[src/rtl/pipe_pkg.sv]
// pipe_pkg: shared slot state encoding and bubble payload for the elastic pipeline.
package pipe_pkg;
    typedef enum logic [1:0] {PS_EMPTY, PS_ONE, PS_TWO} pipe_state_t;
    localparam int PIPE_MAX_W = 1024;
    localparam logic [PIPE_MAX_W-1:0] PIPE_BUBBLE = '0;
endpackage

[src/rtl/pipe_slot.sv]
// pipe_slot: one elastic register slot; PIPE_SKID_EN adds a skid entry so in_ready is registered.
module pipe_slot
    import pipe_pkg::*;
#(
    parameter int WIDTH = 32
) (
    input  logic             clk,
    input  logic             clr,
    input  logic             flush,
    input  logic             in_valid,
    output logic             in_ready,
    input  logic [WIDTH-1:0] in_data,
    output logic             out_valid,
    input  logic             out_ready,
    output logic [WIDTH-1:0] out_data
);
    pipe_state_t state_q, state_d;
    logic [WIDTH-1:0] main_q, main_d;
    logic in_fire, out_fire;
`ifdef PIPE_SKID_EN
    logic [WIDTH-1:0] skid_q, skid_d;
    assign in_ready = state_q != PS_TWO;
`else
    assign in_ready = state_q == PS_EMPTY || out_ready;
`endif
    assign out_valid = state_q != PS_EMPTY;
    assign out_data  = main_q;
    assign in_fire   = in_valid && in_ready;
    assign out_fire  = out_valid && out_ready;

    always_comb begin
        state_d = state_q;
        main_d  = main_q;
`ifdef PIPE_SKID_EN
        skid_d  = skid_q;
`endif
        if (flush) begin
            state_d = PS_EMPTY;
            main_d  = PIPE_BUBBLE[WIDTH-1:0];
`ifdef PIPE_SKID_EN
            skid_d  = PIPE_BUBBLE[WIDTH-1:0];
`endif
        end else begin
            case (state_q)
                PS_EMPTY: begin
                    if (in_fire) begin
                        state_d = PS_ONE;
                        main_d  = in_data;
                    end
                end
                PS_ONE: begin
`ifdef PIPE_SKID_EN
                    // Parked entry goes to skid so main keeps presenting the head.
                    if (in_fire && !out_fire) begin
                        state_d = PS_TWO;
                        skid_d  = in_data;
                    end else
`endif
                    if (in_fire) main_d = in_data;
                    else if (out_fire) state_d = PS_EMPTY;
                end
`ifdef PIPE_SKID_EN
                PS_TWO: begin
                    if (out_fire) begin
                        state_d = PS_ONE;
                        main_d  = skid_q;
                    end
                end
`endif
                default: state_d = PS_EMPTY;
            endcase
        end
    end

    always_ff @(posedge clk) begin
        if (clr) begin
            state_q <= PS_EMPTY;
            main_q  <= '0;
`ifdef PIPE_SKID_EN
            skid_q  <= '0;
`endif
        end else begin
            state_q <= state_d;
            main_q  <= main_d;
`ifdef PIPE_SKID_EN
            skid_q  <= skid_d;
`endif
        end
    end
endmodule

[src/rtl/pipe_elastic.sv]
// pipe_elastic: DEPTH-slot valid/ready register chain with flush and occupancy count.
// Define PIPE_SKID_EN for two entries per slot and a registered in_ready.
module pipe_elastic
    import pipe_pkg::*;
#(
    parameter int WIDTH = 32,
    parameter int DEPTH = 1,
    localparam int OCC_W = $clog2(2 * DEPTH + 1)
) (
    input  logic             clk,
    input  logic             clr,
    input  logic             flush,
    input  logic             in_valid,
    output logic             in_ready,
    input  logic [WIDTH-1:0] in_data,
    output logic             out_valid,
    input  logic             out_ready,
    output logic [WIDTH-1:0] out_data,
    output logic [OCC_W-1:0] occupancy
);
    logic             v [0:DEPTH];
    logic             r [0:DEPTH];
    logic [WIDTH-1:0] d [0:DEPTH];
    logic [OCC_W-1:0] occ_q, occ_d;
    logic in_fire, out_fire;

    assign v[0]      = in_valid;
    assign d[0]      = in_data;
    assign in_ready  = r[0];
    assign r[DEPTH]  = out_ready;
    assign out_valid = v[DEPTH];
    assign out_data  = d[DEPTH];
    assign occupancy = occ_q;

    for (genvar i = 0; i < DEPTH; i++) begin : g_slot
        pipe_slot #(.WIDTH(WIDTH)) u_slot (
            .clk      (clk),
            .clr      (clr),
            .flush    (flush),
            .in_valid (v[i]),
            .in_ready (r[i]),
            .in_data  (d[i]),
            .out_valid(v[i+1]),
            .out_ready(r[i+1]),
            .out_data (d[i+1])
        );
    end

    assign in_fire  = in_valid && in_ready;
    assign out_fire = out_valid && out_ready;
    assign occ_d    = flush ? '0 : occ_q + OCC_W'(in_fire) - OCC_W'(out_fire);

    always_ff @(posedge clk) begin
        if (clr) occ_q <= '0;
        else     occ_q <= occ_d;
    end
endmodule

[config.mk]
export PLATFORM = asap7
export DESIGN_NAME = pipe_elastic
export DESIGN_NICKNAME = d
export VERILOG_FILES = /design/src/rtl/pipe_pkg.sv /design/src/rtl/pipe_slot.sv /design/src/rtl/pipe_elastic.sv
export SDC_FILE = /design/constraint.sdc
export NUM_CORES = 1
export LEC_CHECK = 0
export ABC_AREA = 1
export BUFFER_PORTS_ARGS = -buffer_cell BUFx2_ASAP7_75t_R
export CAP_MARGIN = 10
export CORE_MARGIN = 1
export CORE_UTILIZATION = 50
export CORNER = TC
export CTS_BUF_LIST = BUFx4_ASAP7_75t_R BUFx8_ASAP7_75t_R BUFx16f_ASAP7_75t_R
export CTS_CLUSTER_DIAMETER = 10
export DETAILED_ROUTE_END_ITERATION = 6
export GPL_ROUTABILITY_DRIVEN = 1
export HOLD_SLACK_MARGIN = 2.0
export PLACE_DENSITY = 0.84
export SYNTH_ARGS = -nofsm -noshare
export SYNTH_HDL_FRONTEND = slang
export SYNTH_HIERARCHICAL = 1
export SYNTH_MINIMUM_KEEP_SIZE = 0
export SYNTH_SLANG_ARGS = --single-unit
[constraint.sdc]
# times in ps, capacitances in fF
create_clock -name clk -period 270 [get_ports clk]
set_input_delay 40.5 -clock clk [delete_from_list [all_inputs] [get_ports clk]]
set_output_delay 40.5 -clock clk [all_outputs]
set_load 5 [all_outputs]
==> results.md <==
- Reg area: between 10 and 15 um2
- Fin. max-slew vios: 0
- Syn Inst Count: 199
- Clk sink count: 35
- Crit-path max FO: 3
- Area added between synthesis and finish: 24.8%
- Setup TNS: 0 ps
- RePlAce Congestion: 0.519
- Die extent in x: between 9 and 10 um
- Flops & latches, synth: 35
- Initial DRC Count: 5
- Core area: approximately 50 um2
- Hold crit path type: input port to flop
- Hold_buf cts: 0
- Slew margin rel.: between 70% and 80%
- Min Tclk post-route: between 200 and 250 ps
- Max Freq: about 4.2 GHz
- Die Span Y: between 9 and 10 um
- Latest clock arrival within the worst-skew pair: roughly 54 ps
- Gr ovfl total: 0
- Peak VDD IR: between 2000 and 2500 uV
- Worst-path clk slew: between 20 and 25 ps
- Arr. time, crit path: around 200 ps
- Clock buffer depth: 2
- DRC: 0
- HPWL after DPL: around 340 um
- Wire per inst: roughly 1.3 um
- Die Area: 87.8 um2
- GR Util All Layers: under 10%
- CP Data Required Time: around 230 ps
- Vias in the first global route: roughly 1,700
- Port-buffer cells: a little over 70
- Placed cell area: between 30 and 40 um2
- Register area share after synthesis: between 30% and 40%
- PwrDens: just over 10,000 nW/um2
- Ys Warns: 33
- Worst slew pin tran: 81.1 ps
- Total routed wirelength: 409 um
- Hold Violations, Final: 0
- Final setup fails: 0
- Worst setup EP type: output port
- Startpoint Class: flop
- Htree depth: 2
- Clk Tree Root Cell: BUFx4
- Rows: 26
- Area of the multi-input gates: 14.1 um2
- Cell area after synthesis: approximately 27 um2
- Crit Path Class: flop to output port
- Number of diodes: 0
- Syn Area/Cell: around 0.14 um2
- CTS buffer count: 5
- Post-route ant nets: 0
- RSZ-0062 raised after global routing: false
- Period utilisation layout: between 80 and 90%
- Fraction of layout cells with a size suffix above 1: a little under three fifths
- CTS tree: built
- DR pass1 iterations: 2
- Post-route cell area: about 34 um2
- Leakage power: about 29 nW
- Layout Nets: a little over 300
- Max cap viols: 0
- Initial Utilization: roughly 53%
- FILL cells: 291
- Status: finished clean
- Vias: ~1,700
- Via/cell ratio: between 5 and 6
- # IOs: 73
- First-pass GRT wire length: 696 um
- Cell variety after synth: 17
- Largest net degree at the start of global routing: between 40 and 50
- Worst clock skew: around 2.5 ps
- Post-CTS Setup Repair Bufs: 0
- Post-CTS sizing: 0
- Syn_nets: 236
-- through the flow --
stage | utilization, % | cells | hold slack (ps) | setup slack [ps] | power (W)
after floorplan | - | 199 | 46.2 | 38.0 | 0.000240
after global placement | 64.7 | 318 | 68.2 | 56.2 | 0.000259
after detailed placement | 64.7 | 318 | 68.0 | 52.7 | 0.000259
after CTS | 66.2 | 326 | 7.81 | 28.6 | 0.000352
after global routing | 66.2 | 326 | 6.49 | 21.6 | 0.000360
final | 66.2 | 326 | 8.73 | 29.4 | 0.000349
-- layer usage --
metal	vias up	global-route usage (%)	routed length (um)
M4	44	4.45	57
M5	0	4.01	37
M6	0	0	0
M1	736	-	-
M3	100	10.7	165
M7	-	0	0
M2	789	11.5	148
-- critical path, cell delays in order, from the launching register on --
cell and delay, ps:
DFFHQNx1 65, NOR2x1 23, INVx1 24, BUFx2 34
-- synthesized netlist by cell type, drive strengths merged --
library cell / instances / share of area, %
NAND3: 1 / 0.59
BUF: 9 / 4.5
NAND2: 5 / 2.0
INV: 37 / 6.1
NOR2: 37 / 19
AND2: 36 / 13
OA21: 1 / 0.38
AOI21: 1 / 0.43
OAI21: 36 / 15
DFFHQN: 35 / 38
XOR2: 1 / 0.64
-- power breakdown --
part           switching, W  internal [W]  leakage, nW
Clock             0.0000487     0.0000474        0.887
Combinational     0.0000514     0.0000360         19.9
Sequential       0.00000420      0.000161         7.81
Total              0.000104      0.000244         28.6
-- cells by family after synthesis --
kind of cell,share of synthesized area (%)
simple gates,35.0
buf+inv,10.5
compound gates,16.3
flops,37.6
xor+xnor,0.644
-- flip-flops by register name (all words and copies together), names as in the netlist --
signal,flops
g_slot.u_slot/out_data,32
g_slot.u_slot/state_q,1
occupancy,2
-- final cells by class --
| type | instances | share of cell area, % |
|---|---|---|
| clock buffer | 7 | 2.11 |
| clock inverter | 1 | 0.172 |
| inverter | 37 | 4.86 |
| multi-input combinational | 118 | 41.6 |
| sequential | 35 | 30.1 |
| tap | 52 | 4.48 |
| timing repair buffer | 76 | 16.7 |
-- placed cells by master, fill, tap and decap left out --
cell,synthesis,final
BUFx2,1,72
INVx1,36,36
OAI21x1,36,36
DFFHQNx1,35,35
NOR2x2,33,33
AND2x2,28,28
AND2x4,8,8
BUFx4,0,7
NOR2x1,4,4
NAND2x1,3,3
BUFx3,0,3
NAND2x2,2,2
INVx3,1,1
AOI21x1,1,1
NAND3x1,1,1
XOR2x1,1,1
OA21x2,1,1
INVx2,0,1
BUFx6f,7,1
-- worst paths after layout --
check | from | to | slack [ps] | cells past startpoint
worst max-delay path | g_slot[0].u_slot/state_q[0]$_SDFFE_PP0P_ | in_ready | 29 | 3
worst min-delay path | in_data[31] | g_slot[0].u_slot/out_data[31]$_SDFFE_PP0P_ | 9 | 3
worst max register to register | g_slot[0].u_slot/state_q[0]$_SDFFE_PP0P_ | occupancy[1]$_SDFF_PP0_ | 59 | 7
worst min register to register | g_slot[0].u_slot/out_data[31]$_SDFFE_PP0P_ | g_slot[0].u_slot/out_data[31]$_SDFFE_PP0P_ | 70 | 2
No activity file was read; power rests on OpenSTA's default activity.
